`config.mk`:
```
export PLATFORM = ihp-sg13g2
export DESIGN_NAME = line_ram_scheduler
export DESIGN_NICKNAME = d
export VERILOG_FILES = /design/src/rtl/line_ram_scheduler.sv
export SDC_FILE = /design/constraint.sdc
export NUM_CORES = 1
export LEC_CHECK = 0
export ABC_AREA = 1
export ABC_CLOCK_PERIOD_IN_PS = 2190
export BUFFER_PORTS_ARGS = -buffer_cell sg13g2_buf_2
export CORE_MARGIN = 22
export CORE_UTILIZATION = 55
export CTS_CLUSTER_SIZE = 4
export DETAILED_ROUTE_END_ITERATION = 8
export GPL_TIMING_DRIVEN = 1
export PLACE_DENSITY_LB_ADDON = 0.05
export SLEW_MARGIN = 20
export SYNTH_ARGS = -nofsm -noshare
export SYNTH_HDL_FRONTEND = slang
export SYNTH_SLANG_ARGS = --single-unit
```
`constraint.sdc`:
```
create_clock -name clk_in -period 2.19 [get_ports clk_in]
set_input_delay 0.3285 -clock clk_in [delete_from_list [all_inputs] [get_ports clk_in]]
set_output_delay 0.3285 -clock clk_in [all_outputs]
set_load 0.005 [all_outputs]
```
`src/rtl/line_ram_scheduler.sv`:
```
`default_nettype none
// ============================================================================
// Module      : line_ram_scheduler
// Description : Sequencer for a five-line-RAM vertical compression datapath.
//               Rotates the RAM that receives the incoming line while the
//               other RAMs are read at the same pixel address. Produces
//               per-RAM write/read strobes, shared addresses, a rotation
//               phase index, a buffered-line count and a sticky line-length
//               error flag.
// Ports       : clk_in          - sole clock, rising edge
//               rst             - synchronous active-high reset
//               enable          - low freezes state, strobes forced to 0
//               frame_start     - pulse, restarts the rotation
//               newline         - pulse, ends the current line
//               pix_valid       - one input pixel present this cycle
//               ram_wren        - one-hot write strobe per RAM
//               wr_addr         - shared write address
//               ram_rden        - read strobes (all RAMs except the writer)
//               rd_addr         - shared read address
//               phase           - index of the RAM currently written
//               lines_buffered  - complete lines this frame, saturating
//               out_valid       - RAM read data valid for averaging stage
//               len_err         - sticky line-length error
// Revision    : 1.0 - initial release
// ============================================================================
module line_ram_scheduler #(
    parameter int NUM_RAMS    = 5,
    parameter int ADDR_W      = 11,
    parameter int LINE_LEN    = 1920,
    parameter int PRIME_LINES = 3
) (
    input  logic                clk_in,
    input  logic                rst,
    input  logic                enable,
    input  logic                frame_start,
    input  logic                newline,
    input  logic                pix_valid,
    output logic [NUM_RAMS-1:0] ram_wren,
    output logic [ADDR_W-1:0]   wr_addr,
    output logic [NUM_RAMS-1:0] ram_rden,
    output logic [ADDR_W-1:0]   rd_addr,
    output logic [2:0]          phase,
    output logic [2:0]          lines_buffered,
    output logic                out_valid,
    output logic                len_err
);

    localparam logic [2:0]      c_MAX_PTR   = 3'(NUM_RAMS - 1);
    localparam logic [2:0]      c_MAX_LINES = 3'(NUM_RAMS - 1);
    localparam logic [2:0]      c_PRIME     = 3'(PRIME_LINES);
    // One extra bit so a full line (LINE_LEN == 2**ADDR_W) is representable.
    localparam logic [ADDR_W:0] c_LINE_LEN  = (ADDR_W + 1)'(LINE_LEN);

    typedef enum logic [1:0] {
        ST_IDLE  = 2'd0,
        ST_PRIME = 2'd1,
        ST_RUN   = 2'd2
    } state_t;

    state_t              r_state;
    state_t              w_state_nxt;
    logic [2:0]          r_wr_ptr,   w_wr_ptr_nxt;
    logic [ADDR_W:0]     r_pix_cnt,  w_pix_cnt_nxt;
    logic [ADDR_W:0]     w_cnt_eff;
    logic [2:0]          r_lines,    w_lines_nxt;
    logic                r_len_err,  w_len_err_nxt;
    logic [NUM_RAMS-1:0] r_ram_wren, w_wren_nxt;
    logic [NUM_RAMS-1:0] r_ram_rden, w_rden_nxt;
    logic [ADDR_W-1:0]   r_wr_addr,  w_wr_addr_nxt;
    logic [ADDR_W-1:0]   r_rd_addr,  w_rd_addr_nxt;
    logic                r_out_valid;
    logic [NUM_RAMS-1:0] w_onehot;

    assign w_onehot = NUM_RAMS'(1) << r_wr_ptr;

    always_ff @(posedge clk_in) begin
        if (rst) begin
            r_state <= ST_IDLE;
        end else begin
            r_state <= w_state_nxt;
        end
    end

    always_comb begin
        w_state_nxt   = r_state;
        w_wr_ptr_nxt  = r_wr_ptr;
        w_pix_cnt_nxt = r_pix_cnt;
        w_cnt_eff     = r_pix_cnt;
        w_lines_nxt   = r_lines;
        w_len_err_nxt = r_len_err;
        w_wren_nxt    = '0;
        w_rden_nxt    = '0;
        w_wr_addr_nxt = r_wr_addr;
        w_rd_addr_nxt = r_rd_addr;

        if (enable) begin
            if (frame_start) begin
                // Restart wins over any pixel/newline in the same cycle.
                w_state_nxt   = ST_PRIME;
                w_wr_ptr_nxt  = '0;
                w_pix_cnt_nxt = '0;
                w_lines_nxt   = '0;
                w_len_err_nxt = 1'b0;
            end else if (r_state != ST_IDLE) begin
                if (pix_valid) begin
                    if (r_pix_cnt < c_LINE_LEN) begin
                        w_wren_nxt    = w_onehot;
                        w_wr_addr_nxt = r_pix_cnt[ADDR_W-1:0];
                        if (r_state == ST_RUN) begin
                            w_rden_nxt    = ~w_onehot;
                            w_rd_addr_nxt = r_pix_cnt[ADDR_W-1:0];
                        end
                        w_cnt_eff = r_pix_cnt + 1'b1;
                    end else begin
                        w_len_err_nxt = 1'b1;
                    end
                end

                if (newline) begin
                    // Length check includes a pixel arriving with newline.
                    if (w_cnt_eff != c_LINE_LEN) begin
                        w_len_err_nxt = 1'b1;
                    end
                    w_wr_ptr_nxt  = (r_wr_ptr == c_MAX_PTR) ? 3'd0 : r_wr_ptr + 3'd1;
                    w_pix_cnt_nxt = '0;
                    w_lines_nxt   = (r_lines == c_MAX_LINES) ? r_lines : r_lines + 3'd1;
                    if ((r_state == ST_PRIME) && (r_lines + 3'd1 == c_PRIME)) begin
                        w_state_nxt = ST_RUN;
                    end
                end else begin
                    w_pix_cnt_nxt = w_cnt_eff;
                end
            end
        end
    end

    always_ff @(posedge clk_in) begin
        if (rst) begin
            r_wr_ptr    <= '0;
            r_pix_cnt   <= '0;
            r_lines     <= '0;
            r_len_err   <= 1'b0;
            r_ram_wren  <= '0;
            r_ram_rden  <= '0;
            r_wr_addr   <= '0;
            r_rd_addr   <= '0;
            r_out_valid <= 1'b0;
        end else begin
            r_wr_ptr    <= w_wr_ptr_nxt;
            r_pix_cnt   <= w_pix_cnt_nxt;
            r_lines     <= w_lines_nxt;
            r_len_err   <= w_len_err_nxt;
            r_ram_wren  <= w_wren_nxt;
            r_ram_rden  <= w_rden_nxt;
            r_wr_addr   <= w_wr_addr_nxt;
            r_rd_addr   <= w_rd_addr_nxt;
            // RAM read latency is one cycle behind the read strobe.
            r_out_valid <= |r_ram_rden;
        end
    end

    assign ram_wren       = r_ram_wren;
    assign wr_addr        = r_wr_addr;
    assign ram_rden       = r_ram_rden;
    assign rd_addr        = r_rd_addr;
    assign phase          = r_wr_ptr;
    assign lines_buffered = r_lines;
    assign out_valid      = r_out_valid;
    assign len_err        = r_len_err;

endmodule
`default_nettype wire

```
`ihp-sg13g2_excerpts/config.mk`:
```
# Excerpt of ihp-sg13g2/config.mk
# A value set with ?= is a default, which the design's own settings replace.
export DONT_USE_CELLS += \
sg13g2_lgcp_1 \
sg13g2_sighold \
sg13g2_slgcp_1 \
sg13g2_dfrbp_2
export CORE_MARGIN ?= 17.5
export PLACE_DENSITY ?= 0.65
export MIN_ROUTING_LAYER    ?= Metal2
export MAX_ROUTING_LAYER    ?= Metal5
```
`ihp-sg13g2_excerpts/tech.lef`:
```
# Excerpt of ihp-sg13g2/lef/sg13g2_tech.lef
LAYER Metal1
  TYPE ROUTING ;
  DIRECTION HORIZONTAL ;
  PITCH 0.42 ;
  WIDTH 0.16 ;
END Metal1
LAYER Metal2
  TYPE ROUTING ;
  DIRECTION VERTICAL ;
  PITCH 0.48 ;
  WIDTH 0.20 ;
END Metal2
LAYER Metal3
  TYPE ROUTING ;
  DIRECTION HORIZONTAL ;
  PITCH 0.42 ;
  WIDTH 0.20 ;
END Metal3
LAYER Metal4
  TYPE ROUTING ;
  DIRECTION VERTICAL ;
  PITCH 0.48 ;
  WIDTH 0.20 ;
END Metal4
LAYER Metal5
  TYPE ROUTING ;
  DIRECTION HORIZONTAL ;
  PITCH 0.42 ;
  WIDTH 0.20 ;
END Metal5
# Excerpt of ihp-sg13g2/lef/sg13g2_stdcell.lef
SITE CoreSite
  CLASS CORE ;
  SIZE 0.48 BY 3.78 ;
END CoreSite
```
`ihp-sg13g2_excerpts/setRC.tcl`:
```
# Excerpt of ihp-sg13g2/setRC.tcl
# Resistance in kohm and capacitance in pF, per um of wire. Final timing uses extracted values instead.
set_layer_rc -layer Metal2 -resistance 2.53519E-03 -capacitance 1.69121E-04
set_layer_rc -layer Metal3 -resistance 1.54329E-03 -capacitance 1.82832E-04
set_layer_rc -layer Metal4 -resistance 6.31424E-04 -capacitance 1.66454E-04
set_layer_rc -layer Metal5 -resistance 6.84051E-04 -capacitance 8.57431E-05
set_wire_rc -signal -resistance 2.07259E-03 -capacitance 1.73072E-04
set_wire_rc -clock -resistance 2.48603E-03 -capacitance 1.44812E-04
```
`ihp-sg13g2_excerpts/cells.lib`:
```
/* Excerpt of the cell library that the flow read, with its values unchanged. It holds, for a
   selection of cell families, the type with the most total area after synthesis (run 1). Some cells
   of the worst setup path after layout (run 1) are included. Delay tables are given for some arcs
   of that path, cut to the rows and columns near its slews and loads. Other cells, attributes and
   tables are omitted. */
/* ihp-sg13g2/lib/sg13g2_stdcell_typ_1p20V_25C.lib */
library (sg13g2_stdcell_typ_1p20V_25C) {
  delay_model : table_lookup;
  capacitive_load_unit (1,pf);
  leakage_power_unit : "1pW";
  time_unit : "1ns";
  voltage_unit : "1V";
  input_threshold_pct_fall : 50;
  input_threshold_pct_rise : 50;
  nom_temperature : 25;
  nom_voltage : 1.2;
  output_threshold_pct_fall : 50;
  output_threshold_pct_rise : 50;
  slew_lower_threshold_pct_fall : 20;
  slew_lower_threshold_pct_rise : 20;
  slew_upper_threshold_pct_fall : 80;
  slew_upper_threshold_pct_rise : 80;
  operating_conditions (sg13g2_stdcell_typ_1p20V_25C) {
    process : 1;
    temperature : 25;
    voltage : 1.2;
  }
  lu_table_template (TIMING_DELAY_7x7ds1) {
    variable_1 : input_net_transition;
    variable_2 : total_output_net_capacitance;
  }
  cell (sg13g2_a21oi_1) {
    area : 9.072;
    cell_leakage_power : 114.477;
    pin (Y) {
      direction : "output";
      function : "!((A1*A2)+B1)";
      max_capacitance : 0.3;
    }
    pin (A1) {
      direction : "input";
      capacitance : 0.00301392;
      rise_capacitance : 0.00298592;
      fall_capacitance : 0.00304192;
    }
    pin (A2) {
      direction : "input";
      capacitance : 0.00304949;
      rise_capacitance : 0.00309582;
      fall_capacitance : 0.00300316;
    }
    pin (B1) {
      direction : "input";
      capacitance : 0.00287829;
      rise_capacitance : 0.0029488;
      fall_capacitance : 0.00280779;
    }
  }
  cell (sg13g2_dfrbpq_1) {
    area : 48.9888;
    cell_leakage_power : 510.516;
    pin (Q) {
      direction : "output";
      function : "IQ";
      max_capacitance : 0.3;
      timing () {
        related_pin : "CLK";
        timing_sense : non_unate;
        timing_type : rising_edge;
        cell_fall (TIMING_DELAY_7x7ds1) {
          index_1 ("0.0186, 0.0966");
          index_2 ("0.001, 0.0234, 0.039");
          values ( \
            "0.154285, 0.209118, 0.243731", \
            "0.191894, 0.246853, 0.281603" \
          );
        }
      }
    }
    pin (CLK) {
      direction : "input";
      capacitance : 0.00276968;
      rise_capacitance : 0.00296935;
      fall_capacitance : 0.00253673;
    }
    pin (D) {
      direction : "input";
      capacitance : 0.00141962;
      rise_capacitance : 0.00140953;
      fall_capacitance : 0.00142972;
    }
    pin (RESET_B) {
      direction : "input";
      capacitance : 0.00508666;
      rise_capacitance : 0.00509659;
      fall_capacitance : 0.00507838;
    }
    ff (IQ,IQN) {
      clear : "RESET_B'";
      clocked_on : "CLK";
      next_state : "D";
    }
  }
  cell (sg13g2_inv_2) {
    area : 7.2576;
    pin (Y) {
      direction : "output";
      function : "!(A)";
      max_capacitance : 0.6;
      timing () {
        related_pin : "A";
        timing_sense : negative_unate;
        timing_type : combinational;
        cell_rise (TIMING_DELAY_7x7ds1) {
          index_1 ("0.0186, 0.0966, 0.174");
          index_2 ("0.001, 0.0468");
          values ( \
            "0.0178818, 0.0843021", \
            "0.0336635, 0.126716", \
            "0.0413265, 0.160105" \
          );
        }
      }
    }
    pin (A) {
      direction : "input";
      capacitance : 0.00567488;
      rise_capacitance : 0.0057764;
      fall_capacitance : 0.00557335;
    }
  }
  cell (sg13g2_nand2_1) {
    area : 7.2576;
    cell_leakage_power : 81.2456;
    pin (Y) {
      direction : "output";
      function : "!(A*B)";
      max_capacitance : 0.3;
    }
    pin (A) {
      direction : "input";
      capacitance : 0.00288593;
      rise_capacitance : 0.00292764;
      fall_capacitance : 0.00284422;
    }
    pin (B) {
      direction : "input";
      capacitance : 0.00297812;
      rise_capacitance : 0.00309603;
      fall_capacitance : 0.0028602;
    }
  }
  cell (sg13g2_nand4_1) {
    area : 10.8864;
    pin (Y) {
      direction : "output";
      function : "!(A*B*C*D)";
      max_capacitance : 0.3;
      timing () {
        related_pin : "A";
        timing_sense : negative_unate;
        timing_type : combinational;
        cell_fall (TIMING_DELAY_7x7ds1) {
          index_1 ("0.0186, 0.0966, 0.174");
          index_2 ("0.001, 0.0234, 0.039");
          values ( \
            "0.0571422, 0.23621, 0.358715", \
            "0.0832838, 0.269501, 0.392465", \
            "0.101703, 0.302745, 0.426483" \
          );
        }
      }
    }
    pin (A) {
      direction : "input";
      capacitance : 0.00287103;
      rise_capacitance : 0.00290247;
      fall_capacitance : 0.00283958;
    }
    pin (B) {
      direction : "input";
      capacitance : 0.00301034;
      rise_capacitance : 0.00310698;
      fall_capacitance : 0.00291369;
    }
    pin (C) {
      direction : "input";
      capacitance : 0.00302907;
      rise_capacitance : 0.00313842;
      fall_capacitance : 0.00291972;
    }
    pin (D) {
      direction : "input";
      capacitance : 0.00299934;
      rise_capacitance : 0.00312127;
      fall_capacitance : 0.00287742;
    }
  }
  cell (sg13g2_nor2_1) {
    area : 7.2576;
    pin (Y) {
      direction : "output";
      function : "!(A+B)";
      max_capacitance : 0.3;
      timing () {
        related_pin : "B";
        timing_sense : negative_unate;
        timing_type : combinational;
        cell_fall (TIMING_DELAY_7x7ds1) {
          index_1 ("0.0186, 0.0966, 0.174");
          index_2 ("0.001, 0.0234, 0.039");
          values ( \
            "0.0219387, 0.0737406, 0.108211", \
            "0.0431965, 0.119781, 0.157191", \
            "0.0545436, 0.154157, 0.198188" \
          );
        }
      }
    }
    pin (A) {
      direction : "input";
      capacitance : 0.00304068;
      rise_capacitance : 0.00301218;
      fall_capacitance : 0.00306918;
    }
    pin (B) {
      direction : "input";
      capacitance : 0.00291906;
      rise_capacitance : 0.00299277;
      fall_capacitance : 0.00284534;
    }
  }
  cell (sg13g2_nor2_2) {
    area : 10.8864;
    pin (Y) {
      direction : "output";
      function : "!(A+B)";
      max_capacitance : 0.3;
      timing () {
        related_pin : "B";
        timing_sense : negative_unate;
        timing_type : combinational;
        cell_rise (TIMING_DELAY_7x7ds1) {
          index_1 ("0.0966, 0.174, 0.3294");
          index_2 ("0.001, 0.0234");
          values ( \
            "0.0515849, 0.133242", \
            "0.062146, 0.161613", \
            "0.0767924, 0.204997" \
          );
        }
      }
    }
    pin (A) {
      direction : "input";
      capacitance : 0.00580332;
      rise_capacitance : 0.0057576;
      fall_capacitance : 0.00584904;
    }
    pin (B) {
      direction : "input";
      capacitance : 0.00560432;
      rise_capacitance : 0.00575112;
      fall_capacitance : 0.00545751;
    }
  }
  cell (sg13g2_nor3_2) {
    area : 16.3296;
    pin (Y) {
      direction : "output";
      function : "!(A+B+C)";
      max_capacitance : 0.6;
      timing () {
        related_pin : "B";
        timing_sense : negative_unate;
        timing_type : combinational;
        cell_rise (TIMING_DELAY_7x7ds1) {
          index_1 ("0.0186, 0.0966");
          index_2 ("0.001, 0.0468");
          values ( \
            "0.0646975, 0.269395", \
            "0.0892436, 0.298488" \
          );
        }
      }
      timing () {
        related_pin : "C";
        timing_sense : negative_unate;
        timing_type : combinational;
        cell_rise (TIMING_DELAY_7x7ds1) {
          index_1 ("0.0186, 0.0966, 0.174, 0.3294");
          index_2 ("0.001, 0.0468");
          values ( \
            "0.0462979, 0.253526", \
            "0.0695274, 0.282839", \
            "0.0837911, 0.313448", \
            "0.103388, 0.372808" \
          );
        }
      }
    }
    pin (A) {
      direction : "input";
      capacitance : 0.00575969;
      rise_capacitance : 0.00569391;
      fall_capacitance : 0.00582547;
    }
    pin (B) {
      direction : "input";
      capacitance : 0.0057518;
      rise_capacitance : 0.00575015;
      fall_capacitance : 0.00575344;
    }
    pin (C) {
      direction : "input";
      capacitance : 0.00557185;
      rise_capacitance : 0.00574315;
      fall_capacitance : 0.00540054;
    }
  }
  cell (sg13g2_o21ai_1) {
    area : 9.072;
    cell_leakage_power : 126.64;
    pin (Y) {
      direction : "output";
      function : "!((A1+A2)*B1)";
      max_capacitance : 0.3;
    }
    pin (A1) {
      direction : "input";
      capacitance : 0.00337155;
      rise_capacitance : 0.00346418;
      fall_capacitance : 0.00327892;
    }
    pin (A2) {
      direction : "input";
      capacitance : 0.0033406;
      rise_capacitance : 0.00352754;
      fall_capacitance : 0.00315366;
    }
    pin (B1) {
      direction : "input";
      capacitance : 0.00320963;
      rise_capacitance : 0.00329962;
      fall_capacitance : 0.00311964;
    }
  }
}
```
# Cells and area after synthesis (run 1), for the excerpt's cell types
[synth_cell_usage] cell="dfrbpq_1" n=54 total_area_um2=2645.4
[synth_cell_usage] cell="a21oi_1" n=46 total_area_um2=417.3
[synth_cell_usage] cell="o21ai_1" n=28 total_area_um2=254.0
[synth_cell_usage] cell="nand2_1" n=34 total_area_um2=246.8
[synth_cell_usage] cell="nor2_1" n=21 total_area_um2=152.4
[synth_cell_usage] cell="nor3_2" n=4 total_area_um2=65.3
[synth_cell_usage] cell="nand4_1" n=3 total_area_um2=32.7
[synth_cell_usage] cell="nor2_2" n=3 total_area_um2=32.7
[synth_cell_usage] cell="inv_2" n=3 total_area_um2=21.8
[synth_cell_usage] cell="types not in the excerpt (16)" n=81 total_area_um2=629.5
[synth_cell_usage] cell="all cells" n=277 total_area_um2=4497.8

# Worst setup path after layout (run 1), arc by arc
# With extracted wires. A load is pins plus wire; the timer also models wire resistance, so a delay can differ from the table's value at that load.
[layout_path_start] kind="register to register" launch_clk_at_ns=0.2315
[layout_path_arcs] cell="dfrbpq_1" pins="CLK to Q" edge_in_out="rise to fall" wire_delay_in_ns=0.0000 input_transition_ns=0.0474 fanout=6 load_cap_pF=0.0374 arc_delay_ns=0.2538 out_arrival_ns=0.4854
[layout_path_arcs] cell="nand2_1" pins="B to Y" edge_in_out="fall to rise" wire_delay_in_ns=0.0004 input_transition_ns=0.1198 fanout=1 load_cap_pF=0.0062 arc_delay_ns=0.0768 out_arrival_ns=0.5625
[layout_path_arcs] cell="nor2_2" pins="B to Y" edge_in_out="rise to fall" wire_delay_in_ns=0.0000 input_transition_ns=0.0557 fanout=2 load_cap_pF=0.0094 arc_delay_ns=0.0428 out_arrival_ns=0.6054
[layout_path_arcs] cell="nor3_2" pins="C to Y" edge_in_out="fall to rise" wire_delay_in_ns=0.0000 input_transition_ns=0.0306 fanout=3 load_cap_pF=0.0144 arc_delay_ns=0.1106 out_arrival_ns=0.7160
[layout_path_arcs] cell="nand4_1" pins="A to Y" edge_in_out="rise to fall" wire_delay_in_ns=0.0001 input_transition_ns=0.1217 fanout=2 load_cap_pF=0.0114 arc_delay_ns=0.1782 out_arrival_ns=0.8944
[layout_path_arcs] cell="nor3_2" pins="C to Y" edge_in_out="fall to rise" wire_delay_in_ns=0.0001 input_transition_ns=0.1696 fanout=2 load_cap_pF=0.0075 arc_delay_ns=0.1156 out_arrival_ns=1.0100
[layout_path_arcs] cell="nand3_1" pins="A to Y" edge_in_out="rise to fall" wire_delay_in_ns=0.0000 input_transition_ns=0.1028 fanout=3 load_cap_pF=0.0128 arc_delay_ns=0.1493 out_arrival_ns=1.1594
[layout_path_arcs] cell="nor2_2" pins="B to Y" edge_in_out="fall to rise" wire_delay_in_ns=0.0001 input_transition_ns=0.1335 fanout=3 load_cap_pF=0.0107 arc_delay_ns=0.0956 out_arrival_ns=1.2551
[layout_path_arcs] cell="nand3_1" pins="A to Y" edge_in_out="rise to fall" wire_delay_in_ns=0.0001 input_transition_ns=0.0775 fanout=1 load_cap_pF=0.0070 arc_delay_ns=0.1023 out_arrival_ns=1.3575
[layout_path_arcs] cell="inv_2" pins="A to Y" edge_in_out="fall to rise" wire_delay_in_ns=0.0001 input_transition_ns=0.0914 fanout=3 load_cap_pF=0.0137 arc_delay_ns=0.0578 out_arrival_ns=1.4154
[layout_path_arcs] cell="nor2_1" pins="B to Y" edge_in_out="rise to fall" wire_delay_in_ns=0.0001 input_transition_ns=0.0462 fanout=1 load_cap_pF=0.0068 arc_delay_ns=0.0453 out_arrival_ns=1.4607
[layout_path_arcs] cell="nor3_2" pins="B to Y" edge_in_out="fall to rise" wire_delay_in_ns=0.0000 input_transition_ns=0.0565 fanout=1 load_cap_pF=0.0036 arc_delay_ns=0.0881 out_arrival_ns=1.5489
[layout_path_end] t_arrival_ns=1.5489 required_time_ns=2.2983 path_slack_ns=0.7494

==> metrics.cfg, run 1 <==
[run_status]
status = finished, final reports clean

[grt]
grt_start_max_net_pins = 9
grt_pass1_wl_um = 12800
antenna_found_initial = 0
overflow = 0
grt_pass1_vias = 2167
grt_usage_pct = 6.37

[floorplanning]
dieArea_mm2 = 0.0181
core-area_mm2 = 0.00785
die_w_um = 134
core.rowCount = 23
fp.dieH_um = 134
ioPinCount = 46
start_util_pct = 57.3
n_tap_cell = 0

[setup_path]
reg2reg_depth = 11
reg2reg_to = r_pix_cnt[9]
r2r_start = r_pix_cnt[9]
end_kind = flip-flop
critPathKind = reg2reg
crit_chain = nand2_1 > nor2_2 > nor3_2 > nand4_1 > nor3_2 > nand3_1 > nor2_2 > nand3_1 > inv_2 > nor2_1 > nor3_2
cp_max_fo = 6
critPathMostFrequentCell = nor3_2
cp_top_family = simple AND/OR/NAND/NOR gates
crit_arrival_ps = 1550
reg2reg_setup_slack_ps = 750
cpPeakStageDelay_ps = 250
cp-start-kind = flip-flop
crit_buf_inv = 1
critPathSlowestCell = dfrbpq_1
cp.required_ps = 2300

[clock_tree]
cts_buffers = 9
clock_sinks = 54
cts_resized = 0
cts_root_buffer = buf_4
tritoncts = done
cts_setup_buffers = 0
cts_htree_levels = 3
clock_latency_ps = 230
clk_pin_slew_worst_paths_ps = 50
max-clock-path-buffers = 2
cts_hold_buf = 0

[timing]
layout_setup_ws_ps = 749
drv_fanout = 0
period_needed_ps = 1440
fmax_ghz = 0.694
finClkSkew_ps = 3.53
timing.hold.ws_ps = 284
final-setup-viol-count = 0
setup_tns_ps = 0
hold_viol_final = 0
maxSlewHeadroom_pct = 87.3
min_period_over_period_pct = 65.8
drv_slew = 0
rsz0062_at_grt = false
tightest_slew_ps = 317

[route]
drt_wl_total_um = 7810
vias_per_cell = 5.28
route.detailed.drc = 0
vias = 2059
drt-initial-drc-count = 62
dr.pass1.iters = 4
antenna_left = 0
wire_per_inst_um = 20.0

[layout]
final_nets = 396
utilization_pct = 69.5
diodes = 0
fin_area_mm2 = 0.00545
drive_above_1_share_pct = 17.2
layoutNonFillerInstCount = 390
area_growth_pct = 21.3

[synthesis]
synth_area_leaders = dfrbpq_1 59%, a21oi_1 9.3%, o21ai_1 5.6%
netlist_area_mm2 = 0.00450
netlist.area_leader.share_pct = 58.8
yosysWarningCount = 1
synth.yosys.seq_area_share_pct = 58.8
yosys.area.top_type = dfrbpq_1
ys.flop_type = dfrbpq_1
synth.distinct_cells = 25
yosysMostFrequentCell = dfrbpq_1
avgSynthCellArea_um2 = 16.2
yosys-top-cells-count = 54 x dfrbpq_1, 46 x a21oi_1, 38 x inv_1
synth.ff_latch_count = 54
synth_cells = 277

[hold_path]
hold_end = len_err
min_path_cells = 2
worstHoldStart = rst
worstHoldPathType = in2reg

[flow_run]
maxCapViolCount = 0

[placed_design]
place_congestion = 0.487
dpl_cell_area_mm2 = 0.00531
dp_cells = 379
hpwl_um = 6230
place_ws_ps = 604
port-buffer-count = 45

[pwr]
p_leak_nw = 167
power_mw = 1.77
vdd_ir_drop_max_mv = 1.86
powerDensity_mw_per_mm2 = 325

==> cells by family after synthesis <==
group,Yosys count,share of synthesized area (%)
buffers and inverters,47,6.21
AND/OR/NAND/NOR,95,18.2
XOR/XNOR,2,0.645
other,1,0.161
flip-flops,54,58.8
AO/OA/AOI/OAI,78,16.0
==> flip-flops by register name, indices dropped and copies added (netlist names) <==
name / flops
r_state: 2
phase: 3
len_err: 1
r_pix_cnt: 12
out_valid: 1
ram_wren: 5
wr_addr: 11
rd_addr: 11
ram_rden: 5
lines_buffered: 3
==> routing by layer <==
metal / track usage (%) / vias up / routed length [µm]
Metal5: 0 / - / 0
Metal4: 0 / 0 / 49
Metal3: 10.8 / 17 / 3730
Metal2: 15.2 / 916 / 4030
Metal1: - / 1126 / -
==> layout make-up <==
class,count,area [µm²]
Tie cell,54,392
Multi-Input combinational cell,175,1570
Clock buffer,9,131
Fill cell,417,2390
Sequential cell,54,2650
Timing Repair Buffer,55,481
Clock inverter,2,10.9
Inverter,41,229
==> layout by cell type (no fill, tap or decap), types with 2 or more instances in the layout <==
cell type | netlist | layout
nor2_1 | 21 | 21
nor2_2 | 3 | 3
nand4_1 | 3 | 3
a22oi_1 | 2 | 2
nor3_2 | 4 | 4
nand2_2 | 2 | 2
buf_1 | 5 | 10
inv_2 | 3 | 3
o21ai_1 | 28 | 28
nand2_1 | 34 | 34
nor2b_1 | 4 | 4
buf_2 | 0 | 45
tiehi | 1 | 54
nor3_1 | 7 | 7
nand3_1 | 13 | 13
buf_4 | 1 | 9
dfrbpq_1 | 54 | 54
xnor2_1 | 2 | 2
inv_1 | 38 | 40
a21oi_1 | 46 | 46
==> report_power, final <==
part / switching (mW) / internal, mW
registers: 0.00652 / 1.34
clock network: 0.197 / 0.154
logic: 0.0500 / 0.0216
total: 0.253 / 1.52
==> how the worst max path moves through the flow <==
stage               depth (start not counted)  slack [ps]          from           end
global route                               14         570  r_pix_cnt[9]       len_err
global placement                            8         630   frame_start    wr_addr[7]
CTS                                        11         730  r_pix_cnt[9]  r_pix_cnt[9]
detailed placement                          8         600   frame_start    wr_addr[7]
finish                                     11         750  r_pix_cnt[9]  r_pix_cnt[9]
floorplan                                  10         850     pix_valid  r_pix_cnt[9]
Note: power is estimated with default switching activity, not from simulation.
==> run 2, diff against run 1 <==
Settings changed: ABC_AREA 1 to 0, ABC_CLOCK_PERIOD_IN_PS 2190 to 1300, CORE_UTILIZATION 55 to 51.
Clock period 2.19 ns to 1.3 ns, I/O delays scaled along.
==> run 2 against run 1 <==
Effect of this change:
- first-iteration DRC count rose by 100%
- critical path depth fell by 4
- area after synthesis rose by 6.8%
- clock power rose by 71%
- power rose by 68%
- largest power group unchanged
==> metrics.cfg, run 2 <==
[run_status]
status = finished, final reports clean  ; unchanged

[synthesis]
synth.distinct_cells = 33  ; was 25
synth_area_leaders = dfrbpq_1 55%, a21oi_1 9.4%, nand2_1 7.9%  ; was dfrbpq_1 59%, a21oi_1 9.3%, o21ai_1 5.6%
yosysWarningCount = 1  ; unchanged
synth.ff_latch_count = 54  ; unchanged
synth_cells = 289  ; was 277
yosys.area.top_type = dfrbpq_1  ; unchanged
netlist.area_leader.share_pct = 55.1  ; was 58.8%
ys.flop_type = dfrbpq_1  ; unchanged
synth.yosys.seq_area_share_pct = 55.1  ; was 58.8%
avgSynthCellArea_um2 = 16.6  ; was 16.2 µm²
yosys-top-cells-count = 54 x dfrbpq_1, 52 x nand2_1, 50 x a21oi_1  ; was 54 x dfrbpq_1, 46 x a21oi_1, 38 x inv_1
netlist_area_mm2 = 0.00480  ; was 0.00450 mm²
yosysMostFrequentCell = dfrbpq_1  ; unchanged

[route]
wire_per_inst_um = 20.9  ; was 20.0 µm
route.detailed.drc = 0  ; unchanged
vias = 2271  ; was 2,059
vias_per_cell = 5.50  ; was 5.28
antenna_left = 0  ; unchanged
drt-initial-drc-count = 126  ; was 62
dr.pass1.iters = 4  ; unchanged
drt_wl_total_um = 8630  ; was 7810 µm

[setup_path]
critPathKind = reg2reg  ; unchanged
crit_buf_inv = 2  ; was 1
crit_arrival_ps = 1280  ; was 1550 ps
crit_chain = nand4_1 > buf_1 > nand2_2 > nor4_2 > buf_2 > nand2_1 > a21oi_1  ; was nand2_1 > nor2_2 > nor3_2 > nand4_1 > nor3_2 > nand3_1 > nor2_2 > nand3_1 > inv_2 > nor2_1 > nor3_2
r2r_start = r_pix_cnt[9]  ; unchanged
critPathSlowestCell = nor4_2  ; was dfrbpq_1
cp-start-kind = flip-flop  ; unchanged
reg2reg_setup_slack_ps = 120  ; was 750 ps
cp_max_fo = 8  ; was 6
cp_top_family = simple AND/OR/NAND/NOR gates  ; unchanged
crit_start = r_pix_cnt[9]  ; unchanged
cp.required_ps = 1400  ; was 2300 ps
cpPeakStageDelay_ps = 220  ; was 250 ps
end_kind = flip-flop  ; unchanged

[flow_run]
maxCapViolCount = 0  ; unchanged

[layout]
area_growth_pct = 20.4  ; was 21.3%
fin_area_mm2 = 0.00579  ; was 0.00545 mm²
largest-register = r_pix_cnt  ; unchanged
drive_above_1_share_pct = 16.0  ; was 17.2%
utilization_pct = 63.1  ; was 69.5%
regArea_mm2 = 0.00265  ; unchanged
diodes = 0  ; unchanged
largest_reg_flops = 12  ; unchanged
multi_input_area_mm2 = 0.00183  ; was 0.00157 mm²
final_nets = 419  ; was 396
layout_common_cells = 54 x dfrbpq_1, 54 x tiehi, 52 x nand2_1  ; was 54 x dfrbpq_1, 54 x tiehi, 46 x a21oi_1
fill_cells = 513  ; was 417
layoutNonFillerInstCount = 413  ; was 390

[clock_tree]
tritoncts = done  ; unchanged
clock_sinks = 54  ; unchanged
max-clock-path-buffers = 2  ; unchanged
clock_latency_ps = 230  ; about the same
cts_hold_buf = 0  ; unchanged
cts_buffers = 9  ; unchanged
clk_pin_slew_worst_paths_ps = 50  ; about the same
cts_htree_levels = 3  ; unchanged
cts_root_buffer = buf_4  ; unchanged

[pwr]
powerDensity_mw_per_mm2 = 514  ; was 325 mW/mm²
power_mw = 2.97  ; was 1.77 mW
vdd_ir_drop_max_mv = 4.78  ; was 1.86 mV
seq_power_share_pct = 75.9  ; was 76.2%
p_leak_nw = 228  ; was 167 nW
switchingPower_uw = 428  ; was 253 µW
p_int_mw = 2.55  ; was 1.52 mW
combPwrFrac_pct = 3.9  ; was 4.0%
swShare_pct = 14.4  ; was 14.3%
clockPowerShare_pct = 20.2  ; was 19.8%

[placed_design]
dp_cells = 398  ; was 379
port-buffer-count = 45  ; unchanged
place_congestion = 0.482  ; was 0.487
dpl_cell_area_mm2 = 0.00561  ; was 0.00531 mm²
place_ws_ps = 15.3  ; was 604 ps
hpwl_um = 6770  ; was 6230 µm

[grt]
grt_usage_pct = 6.14  ; was 6.37%
antenna_found_initial = 0  ; unchanged
grt_pass1_vias = 2253  ; was 2,167
grt_start_max_net_pins = 9  ; unchanged
overflow = 0  ; unchanged
grt_pass1_wl_um = 13700  ; was 12,800 µm

[timing]
fmax_ghz = 0.847  ; was 0.694 GHz
setup_tns_ps = 0  ; unchanged
hold_viol_final = 0  ; unchanged
final-setup-viol-count = 0  ; unchanged
drv_slew = 0  ; unchanged
timing.hold.ws_ps = 118  ; was 284 ps
period_needed_ps = 1180  ; was 1440 ps
min_period_over_period_pct = 90.8  ; was 65.8%
maxSlewHeadroom_pct = 89.4  ; was 87.3%
layout_setup_ws_ps = 120  ; was 749 ps
finClkSkew_ps = 4.62  ; was 3.53 ps
drv_fanout = 0  ; unchanged
tightest_slew_ps = 266  ; was 317 ps

[hold_path]
worstHoldStart = rst  ; unchanged
worstHoldPathType = in2reg  ; unchanged

[floorplanning]
n_tap_cell = 0  ; unchanged
start_util_pct = 52.4  ; was 57.3%
core.rowCount = 25  ; was 23
die_w_um = 141  ; was 134 µm
core-area_mm2 = 0.00916  ; was 0.00785 mm²
fp.dieH_um = 141  ; was 134 µm
dieArea_mm2 = 0.0199  ; was 0.0181 mm²
ioPinCount = 46  ; unchanged

run 2: changes by cell type in the layout (fill, tap and decap cells not counted), moves of 7 or more:
cell and change:
nand4_1 +7, buf_1 +16, o21ai_1 -15, nand3_1 -11, inv_1 -20, nand2_1 +18
run 2: routing by layer:
| metal | part of all wire [%] | track usage (%) | routed length, µm | vias to the layer above |
|---|---|---|---|---|
| Metal4 | 0.94 | 0 | 81 | 0 |
| Metal3 | 45 | 9.82 | 3890 | 29 |
| Metal1 | - | - | - | 1223 |
| Metal5 | 0 | 0 | 0 | - |
| Metal2 | 54 | 15.4 | 4660 | 1019 |
run 2: layout make-up:
type | instances | area share, %
inverter | 18 | 1.69
sequential | 54 | 45.7
tie | 54 | 6.77
clock buffer | 9 | 2.26
timing repair buffer | 76 | 11.7
multi-input combinational | 200 | 31.7
clock inverter | 2 | 0.188
run 2: power by group through the flow:
| stage | sequential, mW | clock (mW) | combinational (mW) |
|---|---|---|---|
| after detailed placement | 2.29 | 0 | 0.113 |
| after CTS | 2.26 | 0.621 | 0.113 |
| after global placement | 2.29 | 0 | 0.111 |
| final | 2.26 | 0.601 | 0.115 |
| after global routing | 2.25 | 0.676 | 0.132 |
| after floorplan | 2.29 | 0 | 0.0792 |
run 2: cells by family (layout without fill, tap and decap cells):
kind of cell	after synthesis	in the layout	synth area share (%)
xor gates and xnor gates	3	3	0.906
buffers and inverters	34	105	6.76
AOI/OAI and AO/OA	73	73	14.5
and+or+nand+nor	124	124	22.7
DFF	54	54	55.1
other	1	54	0.151
run 2: worst paths after layout:
kind / to / depth (start not counted)
worst min register to register: out_valid / 2
worst max-delay path: rd_addr[7] / 7
worst max register to register: rd_addr[7] / 7
worst min-delay path: phase[1] / 2
run 2: what timing repair did:
item,4_1_cts,5_1_grt
setup buffers,0,4
resized for setup,0,2
endpoints found under the setup margin,0,13
run 2: worst reg2reg max path, stage by stage, from the launching register on:
cell and delay, ps:
dfrbpq_1 190, nand4_1 50, buf_1 150, nand2_2 110, nor4_2 220, buf_2 180, nand2_1 70, a21oi_1 80
